--- src/rtl/alu_arbiter.sv ---
// alu_arbiter: shares one combinational ALU between two requesters.
// Port 0 is the pipeline EX stage and port 1 is the auxiliary requester.
// The winning request is registered into an issue stage. That stage drives
// the shared ALU. The result is registered and returned to the owning port
// two cycles after acceptance.
// Optional feature: define ALU_ARB_RR_EN for round-robin tie breaking.
// Without it, port 0 always wins ties.
module alu_arbiter #(
    parameter int WIDTH = 32,
    parameter int FUNW  = 6
) (
    input  logic             clk,
    input  logic             reset,
    input  logic             flush,
    input  logic [1:0]       req_valid,
    output logic [1:0]       req_ready,
    input  logic [WIDTH-1:0] req_A0,
    input  logic [WIDTH-1:0] req_B0,
    input  logic [WIDTH-1:0] req_A1,
    input  logic [WIDTH-1:0] req_B1,
    input  logic [FUNW-1:0]  req_ALUFun0,
    input  logic [FUNW-1:0]  req_ALUFun1,
    input  logic             req_Sign0,
    input  logic             req_Sign1,
    output logic [WIDTH-1:0] alu_A,
    output logic [WIDTH-1:0] alu_B,
    output logic [FUNW-1:0]  alu_ALUFun,
    output logic             alu_Sign,
    input  logic [WIDTH-1:0] alu_Z,
    output logic [1:0]       rsp_valid,
    output logic [WIDTH-1:0] rsp_Z,
    output logic             busy
);

    logic [1:0]       grant;
    logic [1:0]       acc;

    logic             iss_v;
    logic             iss_id;
    logic [WIDTH-1:0] iss_a;
    logic [WIDTH-1:0] iss_b;
    logic [FUNW-1:0]  iss_fun;
    logic             iss_sign;

    logic             res_v;
    logic             res_id;

`ifdef ALU_ARB_RR_EN
    // Preferred port for the next tie; 0 after reset.
    logic rr_ptr;

    // Tie goes to the preferred port; a lone request always wins.
    always_comb begin
        grant = req_valid;
        if (req_valid == 2'b11)
            grant = rr_ptr ? 2'b10 : 2'b01;
    end

    // After an accept from port k, prefer the other port. Flush leaves the pointer alone.
    always_ff @(posedge clk) begin
        if (reset)
            rr_ptr <= 1'b0;
        else if (|acc)
            rr_ptr <= acc[0];
    end
`else
    // Fixed priority: port 0 always wins.
    always_comb begin
        grant = {req_valid[1] & ~req_valid[0], req_valid[0]};
    end
`endif

    // No grants while the pipeline is being killed.
    always_comb begin
        req_ready = (reset | flush) ? 2'b00 : grant;
        acc       = req_valid & req_ready;
    end

    // Issue stage: capture the accepted op. It is empty whenever nothing was accepted.
    always_ff @(posedge clk) begin
        if (reset) begin
            iss_v    <= 1'b0;
            iss_id   <= 1'b0;
            iss_a    <= '0;
            iss_b    <= '0;
            iss_fun  <= '0;
            iss_sign <= 1'b0;
        end else begin
            iss_v <= |acc;
            if (|acc) begin
                iss_id   <= acc[1];
                iss_a    <= acc[1] ? req_A1      : req_A0;
                iss_b    <= acc[1] ? req_B1      : req_B0;
                iss_fun  <= acc[1] ? req_ALUFun1 : req_ALUFun0;
                iss_sign <= acc[1] ? req_Sign1   : req_Sign0;
            end
        end
    end

    // Drive the shared ALU from the issue stage. Drive zeros when it is empty.
    always_comb begin
        alu_A      = iss_v ? iss_a    : '0;
        alu_B      = iss_v ? iss_b    : '0;
        alu_ALUFun = iss_v ? iss_fun  : '0;
        alu_Sign   = iss_v ? iss_sign : 1'b0;
    end

    // Result stage. A flushed op never reaches it, and rsp_Z keeps the last real result.
    always_ff @(posedge clk) begin
        if (reset) begin
            res_v  <= 1'b0;
            res_id <= 1'b0;
            rsp_Z  <= '0;
        end else begin
            res_v  <= iss_v & ~flush;
            res_id <= iss_id;
            if (iss_v & ~flush)
                rsp_Z <= alu_Z;
        end
    end

    // Steer the response pulse to the owning port.
    always_comb begin
        rsp_valid = 2'b00;
        if (res_v)
            rsp_valid = res_id ? 2'b10 : 2'b01;
        busy = iss_v | res_v;
    end

endmodule

--- config.mk ---
export PLATFORM = ihp-sg13g2
export DESIGN_NAME = alu_arbiter
export DESIGN_NICKNAME = d
export VERILOG_FILES = /design/src/rtl/alu_arbiter.sv
export SDC_FILE = /design/constraint.sdc
export NUM_CORES = 1
export LEC_CHECK = 0
export BUFFER_PORTS_ARGS = -buffer_cell sg13g2_buf_2
export CORE_ASPECT_RATIO = 0.7
export CORE_UTILIZATION = 46
export DETAILED_ROUTE_END_ITERATION = 16
export HOLD_SLACK_MARGIN = 0.03
export PLACE_DENSITY = 0.81
export SLEW_MARGIN = 30
export SYNTH_ARGS = -nofsm -noshare
export SYNTH_HDL_FRONTEND = slang
export SYNTH_SLANG_ARGS = --single-unit
--- constraint.sdc ---
create_clock -name clk -period 1.25 [get_ports clk]
set_clock_uncertainty 0.2 [all_clocks]
set_input_delay 0.3125 -clock clk [delete_from_list [all_inputs] [get_ports clk]]
set_output_delay 0.3125 -clock clk [all_outputs]
set_load 0.005 [all_outputs]
==> flow_metrics.env, run 1 <==
export IMPL_status="finished with violations"
export IMPL_violations="max-fanout violations, negative setup slack"
export IMPL_drtIter0Drc=536
export IMPL_ys_types=21
export IMPL_ant_nets=0
export IMPL_drc_errors=0
export IMPL_pin_count=287
export IMPL_finalMaxSlewViolations=0
export IMPL_syn_to_final_growth_pct=59.3
export IMPL_grt_ovfl_total=0
export IMPL_yosysTopAreaCell="dfrbpq_1"
export IMPL_place_congestion=0.577
export IMPL_hold_slack_ps=47.9
export IMPL_leakage_uw=0.578
export IMPL_syn_area_per_cell_sq_um=16.1
export IMPL_port_buffers=286
export IMPL_path_clk_slew_ps=30
export IMPL_r2r_setup_slack_ps=-40
export IMPL_rr_startpoint="iss_v"
export IMPL_cts_max_path_buffers=2
export IMPL_ys_seq_area_share_pct=44.4
export IMPL_finalSetupViolations=73
export IMPL_rr_endpoint="rsp_Z[11]"
export IMPL_yosys_warnings=1
export IMPL_antenna_found_initial=0
export IMPL_whs_path_depth=3
export IMPL_clock_latency_ps=290
export IMPL_first_pass_iters=5
export IMPL_setup_tns_ps=-10850
export IMPL_final_util_pct=74.4
export IMPL_vias=7387
export IMPL_timing_final_ws_setup_ps=-208
export IMPL_hpwl_mm=27.0
export IMPL_die_w_um=226
export IMPL_drv_fanout=1
export IMPL_slew_headroom_pct=91.0
export IMPL_cap_violations=0
export IMPL_critPathRequiredTime_ps=740
export IMPL_hold_viol=0
export IMPL_layout_min_cycle_time_ps=1460
export IMPL_routedWlPerCell_um=27.2
export IMPL_worstHoldEndpoint="iss_b[26]"
export IMPL_grt_usage_pct=12.4
export IMPL_rows=35
export IMPL_tap_cell_count=0
export IMPL_syn_area_sq_um=11800
export IMPL_hold_path_class="in2reg"
export IMPL_dieHeight_um=169
export IMPL_dp_slack_ps=-166
export IMPL_cp_end_kind="primary output"
export IMPL_cts_max_level=4
export IMPL_vias_per_cell=5.55
export IMPL_start_util_pct=46.7
export IMPL_diodes=0
export IMPL_rsz0062_at_grt="true"
export IMPL_synth_seq_cells=107
export IMPL_die_area_sq_um=38300
export IMPL_synthCells=733
export IMPL_layout_nets=1507
export IMPL_power_uw=9170
export IMPL_reg2reg_depth=6
export IMPL_ir_drop_uv=13900
export IMPL_clock_fmax_mhz=686
export IMPL_numCtsBuffers=17
export IMPL_wirelength_mm=36.2
export IMPL_post_synth_top_area_fraction_pct=44.4
export IMPL_clock_sinks=107
export IMPL_post_route_period_util_pct=117
export IMPL_clockRootBuffer="buf_8"
export IMPL_yosys_top_cells_area="dfrbpq_1 (44%), a221oi_1 (8.7%), and3_1 (7.6%)"
export IMPL_drive_gt1_share_pct=30.8
export IMPL_grt_pass1_wl_mm=54.6
export IMPL_nFillCells=1108
export IMPL_critPathMaxFanout=7
export IMPL_critical_path_class="reg2out"
export IMPL_core_area_sq_um=25300
export IMPL_tightest_slew_ps=226
export IMPL_cp_arrival_ps=950
export IMPL_hold_start="req_B0[26]"
export IMPL_cts_tree="built"
export IMPL_grt_max_degree=17
export IMPL_grt_pass1_vias=7548
export IMPL_powerDensity_nw_per_um2=488
export IMPL_startpoint_type="flip-flop"
where the power goes:
group          total, uW  internal, uW  switching, uW
clock               2950          1930           1020
combinational       1310           766            545
sequential          4910          4850           61.6
total               9170          7550           1620
worst max-delay path, stage by stage (launching register included):
cell and delay, ps:
dfrbpq_2 220, buf_1 100, buf_8 90, buf_8 80
and2_1 90, buf_2 80
repair_timing:
| item | CTS | global route |
|---|---|---|
| pin swaps | 4 | 4 |
| endpoints found under the hold margin | 99 | 0 |
| gates resized for setup | 23 | 17 |
| setup buffers | 11 | 4 |
| hold buffers | 99 | 0 |
| setup endpoints to repair | 75 | 111 |
metrics by stage:
step	std cells	area (sq um)
6_report	1331	18800
5_1_grt	1331	18800
4_1_cts	1329	18700
3_5_place_dp	1197	16000
3_3_place_gp	1196	16000
2_1_floorplan	839	12600
logic make-up after synthesis:
| kind of cell | Yosys count | share of synthesized area, % |
|---|---|---|
| and+or+nand+nor | 292 | 25.8 |
| DFF | 107 | 44.4 |
| buffers and inverters | 157 | 12.9 |
| other | 1 | 0.0615 |
| AOI/OAI and AO/OA | 176 | 16.8 |
sequential cells by signal, indices dropped and copies added, names as in the netlist:
| name | cells |
|---|---|
| iss_a | 32 |
| iss_b | 32 |
| iss_fun | 6 |
| iss_id | 1 |
| iss_sign | 1 |
| iss_v | 1 |
| res_id | 1 |
| res_v | 1 |
| rsp_Z | 32 |
worst max-delay path by stage:
stage                 start      endpoint  slack, ps  cells past startpoint
2_1_floorplan         reset  req_ready[1]         10                      5
3_3_place_gp   req_valid[0]     iss_a[31]       -120                      6
3_5_place_dp   req_valid[0]     iss_a[31]       -170                      6
4_1_cts               iss_v     alu_A[10]       -210                      4
5_1_grt               iss_v     alu_A[16]       -250                      5
6_report              iss_v     alu_A[16]       -210                      5
synth_stat cells:
master / count
a221oi_1: 71
dfrbpq_1: 107
buf_1: 18
nor2_1: 2
nand2b_1: 2
buf_16: 8
nand3b_1: 71
buf_8: 3
inv_1: 73
buf_4: 11
or2_1: 3
and3_1: 71
nand2_1: 64
o21ai_1: 71
buf_2: 44
nor2b_1: 4
nor2_2: 1
a21oi_1: 34
tiehi: 1
nand2_2: 1
and2_1: 73
layout make-up:
| cell class | count | area (sq um) | share of cell area (%) |
|---|---|---|---|
| repair buffers | 554 | 6550 | 34.9 |
| flip-flops and latches | 107 | 5240 | 27.9 |
| multi-input cells | 468 | 5050 | 26.9 |
| tie cells | 107 | 777 | 4.13 |
| clock buffers | 17 | 749 | 3.99 |
| inverters | 73 | 397 | 2.11 |
| clock inverters | 5 | 27.2 | 0.145 |
layout by cell type, fill, tap and decap left out, types with 21 or more instances in the layout:
cell type / netlist / layout
dfrbpq_1: 107 / 106
a221oi_1: 71 / 71
tiehi: 1 / 107
inv_1: 73 / 78
buf_1: 18 / 69
buf_2: 44 / 310
buf_8: 3 / 41
dlygate4sd3_1: 0 / 99
o21ai_1: 71 / 71
nand3b_1: 71 / 71
buf_16: 8 / 21
and2_1: 73 / 73
nand2_1: 64 / 64
buf_4: 11 / 31
and3_1: 71 / 71
a21oi_1: 34 / 33
per-layer routing:
layer   routed length (um)  track usage, %  up-vias
Metal5                   0               0        -
Metal4                2070           0.730        0
Metal2               19400            32.4     3374
Metal1                   -               -     3722
Metal3               14800            18.2      291
Power figures use the tool's default switching activity.
==> run 2: changes to the inputs <==
- MAX_ROUTING_LAYER: default -> Metal4
- PLACE_DENSITY: 0.81 -> 0.79
==> flow_metrics.env, run 2 (synthesis results as in run 1) <==
export IMPL_final_common_cell="buf_2"
export IMPL_core_area_sq_um=25300
export IMPL_finalMaxSlewViolations=0
export IMPL_cts_tree="built"
export IMPL_clock_latency_ps=300
export IMPL_critical_path_class="reg2out"
export IMPL_fin_cells=1336
export IMPL_rows=35
export IMPL_top_usage_layer="Metal2"
export IMPL_slowest_delay_ps=200
export IMPL_status="finished with violations"
export IMPL_rsz0062_at_grt="true"
export IMPL_dr_wl_metal3_mm=15.0
export IMPL_syn_to_final_growth_pct=61.3
export IMPL_wl_metal2_mm=19.7
export IMPL_drc_errors=0
export IMPL_first_pass_iters=4
export IMPL_critPathRequiredTime_ps=740
export IMPL_grt_usage_pct=17.4
export IMPL_ir_drop_uv=29000
export IMPL_layout_common_cells="buf_2 (315), tiehi (107), dfrbpq_1 (106)"
export IMPL_place_inst=1195
export IMPL_port_buffers=286
export IMPL_ant_nets=0
export IMPL_routedWlPerCell_um=27.7
export IMPL_place_congestion=0.716
export IMPL_clockRootBuffer="buf_8"
export IMPL_path_delay_family="buffers and inverters"
export IMPL_dieHeight_um=169
export IMPL_power_uw=9220
export IMPL_hold_path_class="in2reg"
export IMPL_nFillCells=1058
export IMPL_seqCellArea_sq_um=5240
export IMPL_crit_chain="buf_8, buf_4, and2_1, buf_2"
export IMPL_post_route_period_util_pct=115
export IMPL_startpoint_type="flip-flop"
export IMPL_use_metal2_pct=32.9
export IMPL_die_area_sq_um=38300
export IMPL_antenna_found_initial=0
export IMPL_cp_end_kind="primary output"
export IMPL_metal4_length_mm=2.20
export IMPL_grt_pass1_vias=7690
export IMPL_powerDensity_nw_per_um2=485
export IMPL_grtUsagemetal4_pct=0.938
export IMPL_drtIter0Drc=513
export IMPL_largestRegisters="iss_a: 32 flops, iss_b: 32 flops, rsp_Z: 32 flops"
export IMPL_violations="max-fanout violations, negative setup slack"
export IMPL_grt_max_degree=17
export IMPL_tap_cell_count=0
export IMPL_drive_gt1_share_pct=31.1
export IMPL_dp_slack_ps=-183
export IMPL_diodes=0
export IMPL_start_util_pct=46.7
export IMPL_clock_fmax_mhz=696
export IMPL_worst_path_buf_inv=3
export IMPL_critPathMaxFanout=8
export IMPL_use_metal3_pct=18.3
export IMPL_die_w_um=226
export IMPL_grt_ovfl_total=0
export IMPL_path_clk_slew_ps=30
export IMPL_grt_pass1_wl_mm=55.2
export IMPL_crit_slowest_cell="dfrbpq_2"
export IMPL_numCtsBuffers=17
export IMPL_cp_arrival_ps=920
export IMPL_wirelength_mm=36.9
export IMPL_finalSetupViolations=72
export IMPL_leakage_uw=0.580
export IMPL_hold_viol=0
export IMPL_drv_fanout=1
export IMPL_tightest_slew_ps=177
export IMPL_layout_nets=1512
export IMPL_timing_final_ws_setup_ps=-186
export IMPL_cts_max_level=4
export IMPL_cts_max_path_buffers=2
export IMPL_vias_per_cell=5.61
export IMPL_slew_headroom_pct=93.0
export IMPL_clock_sinks=107
export IMPL_multi_input_area_sq_um=5070
export IMPL_layout_min_cycle_time_ps=1440
export IMPL_pin_count=287
export IMPL_vias=7493
export IMPL_hpwl_mm=27.3
export IMPL_cap_violations=0
run 2: cell count changes in the layout (fill, tap and decap cells not counted), sizes merged:
cell         before  now
buf             472  475
dlygate4sd3      99  101
run 2: where the power goes:
part	internal [uW]	switching (uW)
combinational	793	563
sequential	4850	59.4
clock	1930	1030
run 2: worst reg2reg max path, stage by stage, from the launching register on:
cell and delay (ps):
dfrbpq_2 200, buf_8 110, buf_8 80, nor2b_2 110, buf_8 90, buf_8 70, buf_4 110, nand2_1 80
a21oi_1 70
run 2: metal layers:
| layer | part of all wire (%) | up-vias |
|---|---|---|
| Metal1 | - | 3739 |
| Metal2 | 53 | 3440 |
| Metal3 | 41 | 314 |
| Metal4 | 5.9 | 0 |
| Metal5 | 0 | - |
run 2: area by class of cell:
cell class              count  share of cell area [%]
repair buffers            559                    35.6
tie cells                 107                    4.08
multi-input cells         468                    26.6
clock buffers              17                    3.94
clock inverters             5                   0.143
inverters                  73                    2.09
flip-flops and latches    107                    27.6
run 2: worst paths after layout:
kind | slack [ps] | depth (start not counted) | endpoint | start
setup / recovery | -190 | 4 | alu_A[1] | iss_v
hold / removal | 60 | 3 | iss_b[14] | reset
setup reg to reg | 0 | 8 | rsp_Z[15] | iss_v
hold reg to reg | 90 | 1 | res_id | iss_id
run 2: what timing repair did:
item                                   CTS  global route
setup buffers                           12             6
pin swaps                                8             3
hold buffers                           100             1
endpoints found under the hold margin  100             1
gates cloned                             0             0
setup endpoints to repair               82            96
resized for setup                       25            16
run 2: stage by stage:
| stage | util, % | hold WS (ps) | cell area (sq um) | TNS [ps] |
|---|---|---|---|---|
| after global routing | 75.3 | 57.1 | 19000 | -15130 |
| final | 75.3 | 59.3 | 19000 | -9950 |
| after CTS | 74.5 | 31.3 | 18800 | -11400 |
| after global placement | 63.3 | 78.8 | 16000 | -7210 |
| after floorplan | - | 56.7 | 12600 | 0 |
| after detailed placement | 63.4 | 77.5 | 16000 | -11630 |
==> run 3: changes to the inputs <==
- CORE_UTILIZATION: 46 -> 50
- PLACE_DENSITY: 0.79 -> 0.81
- clock period: 1.25 -> 1.8 ns (I/O delays scaled with it)
==> flow_metrics.env, run 3 (synthesis results as in run 1) <==
export IMPL_drive_gt1_share_pct=27.8
export IMPL_pin_count=287
export IMPL_hpwl_mm=26.8
export IMPL_routedWlPerCell_um=26.5
export IMPL_clock_fmax_mhz=586
export IMPL_cap_violations=0
export IMPL_power_uw=6090
export IMPL_startpoint_type="flip-flop"
export IMPL_slew_headroom_pct=91.6
export IMPL_first_pass_iters=4
export IMPL_diodes=0
export IMPL_crit_slowest_cell="dfrbpq_1"
export IMPL_antenna_found_initial=0
export IMPL_start_util_pct=51.6
export IMPL_hold_viol=0
export IMPL_slowest_delay_ps=230
export IMPL_hold_slack_ps=78.4
export IMPL_powerDensity_nw_per_um2=380
export IMPL_port_buffers=286
export IMPL_tap_cell_count=0
export IMPL_crit_chain="buf_1, buf_1, and2_1, buf_2"
export IMPL_core_area_sq_um=22900
export IMPL_setup_tns_ps=0
export IMPL_hold_path_class="reg2reg"
export IMPL_numCtsBuffers=17
export IMPL_die_area_sq_um=35800
export IMPL_clock_latency_ps=290
export IMPL_cts_max_level=4
export IMPL_rsz0062_at_grt="false"
export IMPL_path_delay_family="buffers and inverters"
export IMPL_violations="max-fanout violations"
export IMPL_grt_pass1_wl_mm=48.4
export IMPL_ir_drop_uv=28800
export IMPL_drc_errors=0
export IMPL_drtIter0Drc=468
export IMPL_critPathRequiredTime_ps=1150
export IMPL_dp_slack_ps=20.6
export IMPL_startpoint="iss_v"
export IMPL_final_common_cell="buf_2"
export IMPL_rr_startpoint="iss_v"
export IMPL_ant_nets=0
export IMPL_wirelength_mm=31.9
export IMPL_rows=33
export IMPL_largestRegisters="iss_a: 32 flops, iss_b: 32 flops, rsp_Z: 32 flops"
export IMPL_critPathMaxFanout=8
export IMPL_r2r_setup_slack_ps=390
export IMPL_post_route_period_util_pct=94.8
export IMPL_clockRootBuffer="buf_8"
export IMPL_drv_fanout=1
export IMPL_place_congestion=0.737
export IMPL_tightest_slew_ps=210
export IMPL_vias=6686
export IMPL_cts_setup_buffers=0
export IMPL_clock_sinks=107
export IMPL_dieHeight_um=164
export IMPL_placed_area_sq_um=15200
export IMPL_cp_end_kind="primary output"
export IMPL_grt_pass1_vias=7154
export IMPL_status="finished with violations"
export IMPL_grt_ovfl_total=0
export IMPL_layout_common_cells="buf_2 (302), buf_1 (111), dfrbpq_1 (107), tiehi (107), inv_1 (78)"
export IMPL_grt_usage_pct=16.3
export IMPL_critical_path_class="reg2out"
export IMPL_hold_start="iss_id"
export IMPL_cts_max_path_buffers=2
export IMPL_vias_per_cell=5.56
export IMPL_fin_area_sq_um=16000
export IMPL_grt_max_degree=17
export IMPL_cts_tree="built"
export IMPL_finalSetupViolations=0
export IMPL_path_clk_slew_ps=30
export IMPL_worst_path_buf_inv=3
export IMPL_layout_min_cycle_time_ps=1710
export IMPL_cp_arrival_ps=1060
export IMPL_timing_final_ws_setup_ps=94.1
export IMPL_die_w_um=219
export IMPL_leakage_uw=0.527
export IMPL_finalMaxSlewViolations=0
export IMPL_layout_nets=1379
export IMPL_cpMostUsedCell="buf_1"
export IMPL_syn_to_final_growth_pct=35.7
-- run 3: report_power, final --
group	switching [uW]	total, uW	internal, uW
logic	332	645	313
clock network	699	2040	1340
registers	39.0	3410	3370
total	1070	6090	5020
-- run 3: layer usage --
metal   track usage, %  vias to the layer above  routed length (um)
Metal2            28.9                     3067               16800
Metal5               -                        -                   0
Metal1               -                     3465                   -
Metal3            18.9                      154               14300
Metal4           0.290                        0                 859
-- run 3: area by class of cell --
| class | count | area, sq um |
|---|---|---|
| Tie cell | 107 | 777 |
| Inverter | 73 | 397 |
| Timing Repair Buffer | 426 | 3790 |
| Fill cell | 1145 | 6860 |
| Clock inverter | 5 | 27.2 |
| Multi-Input combinational cell | 468 | 5030 |
| Sequential cell | 107 | 5240 |
| Clock buffer | 17 | 749 |
-- run 3: path summary, 6_finish.rpt --
check,end,cells after the start
min,res_id,1
max reg2reg,rsp_Z[9],6
min reg2reg,res_id,1
max,alu_B[6],4
-- run 3: what timing repair did --
item,in CTS,in global routing
endpoints found under the hold margin,0,0
endpoints found under the setup margin,0,30
gates resized for setup,0,3
hold buffers,0,0
-- run 3: through the flow --
step | util [%] | std cells
floorplan | - | 839
global placement | 66.6 | 1180
detailed placement | 66.6 | 1181
CTS | 70.0 | 1203
global route | 70.0 | 1203
finish | 70.0 | 1203
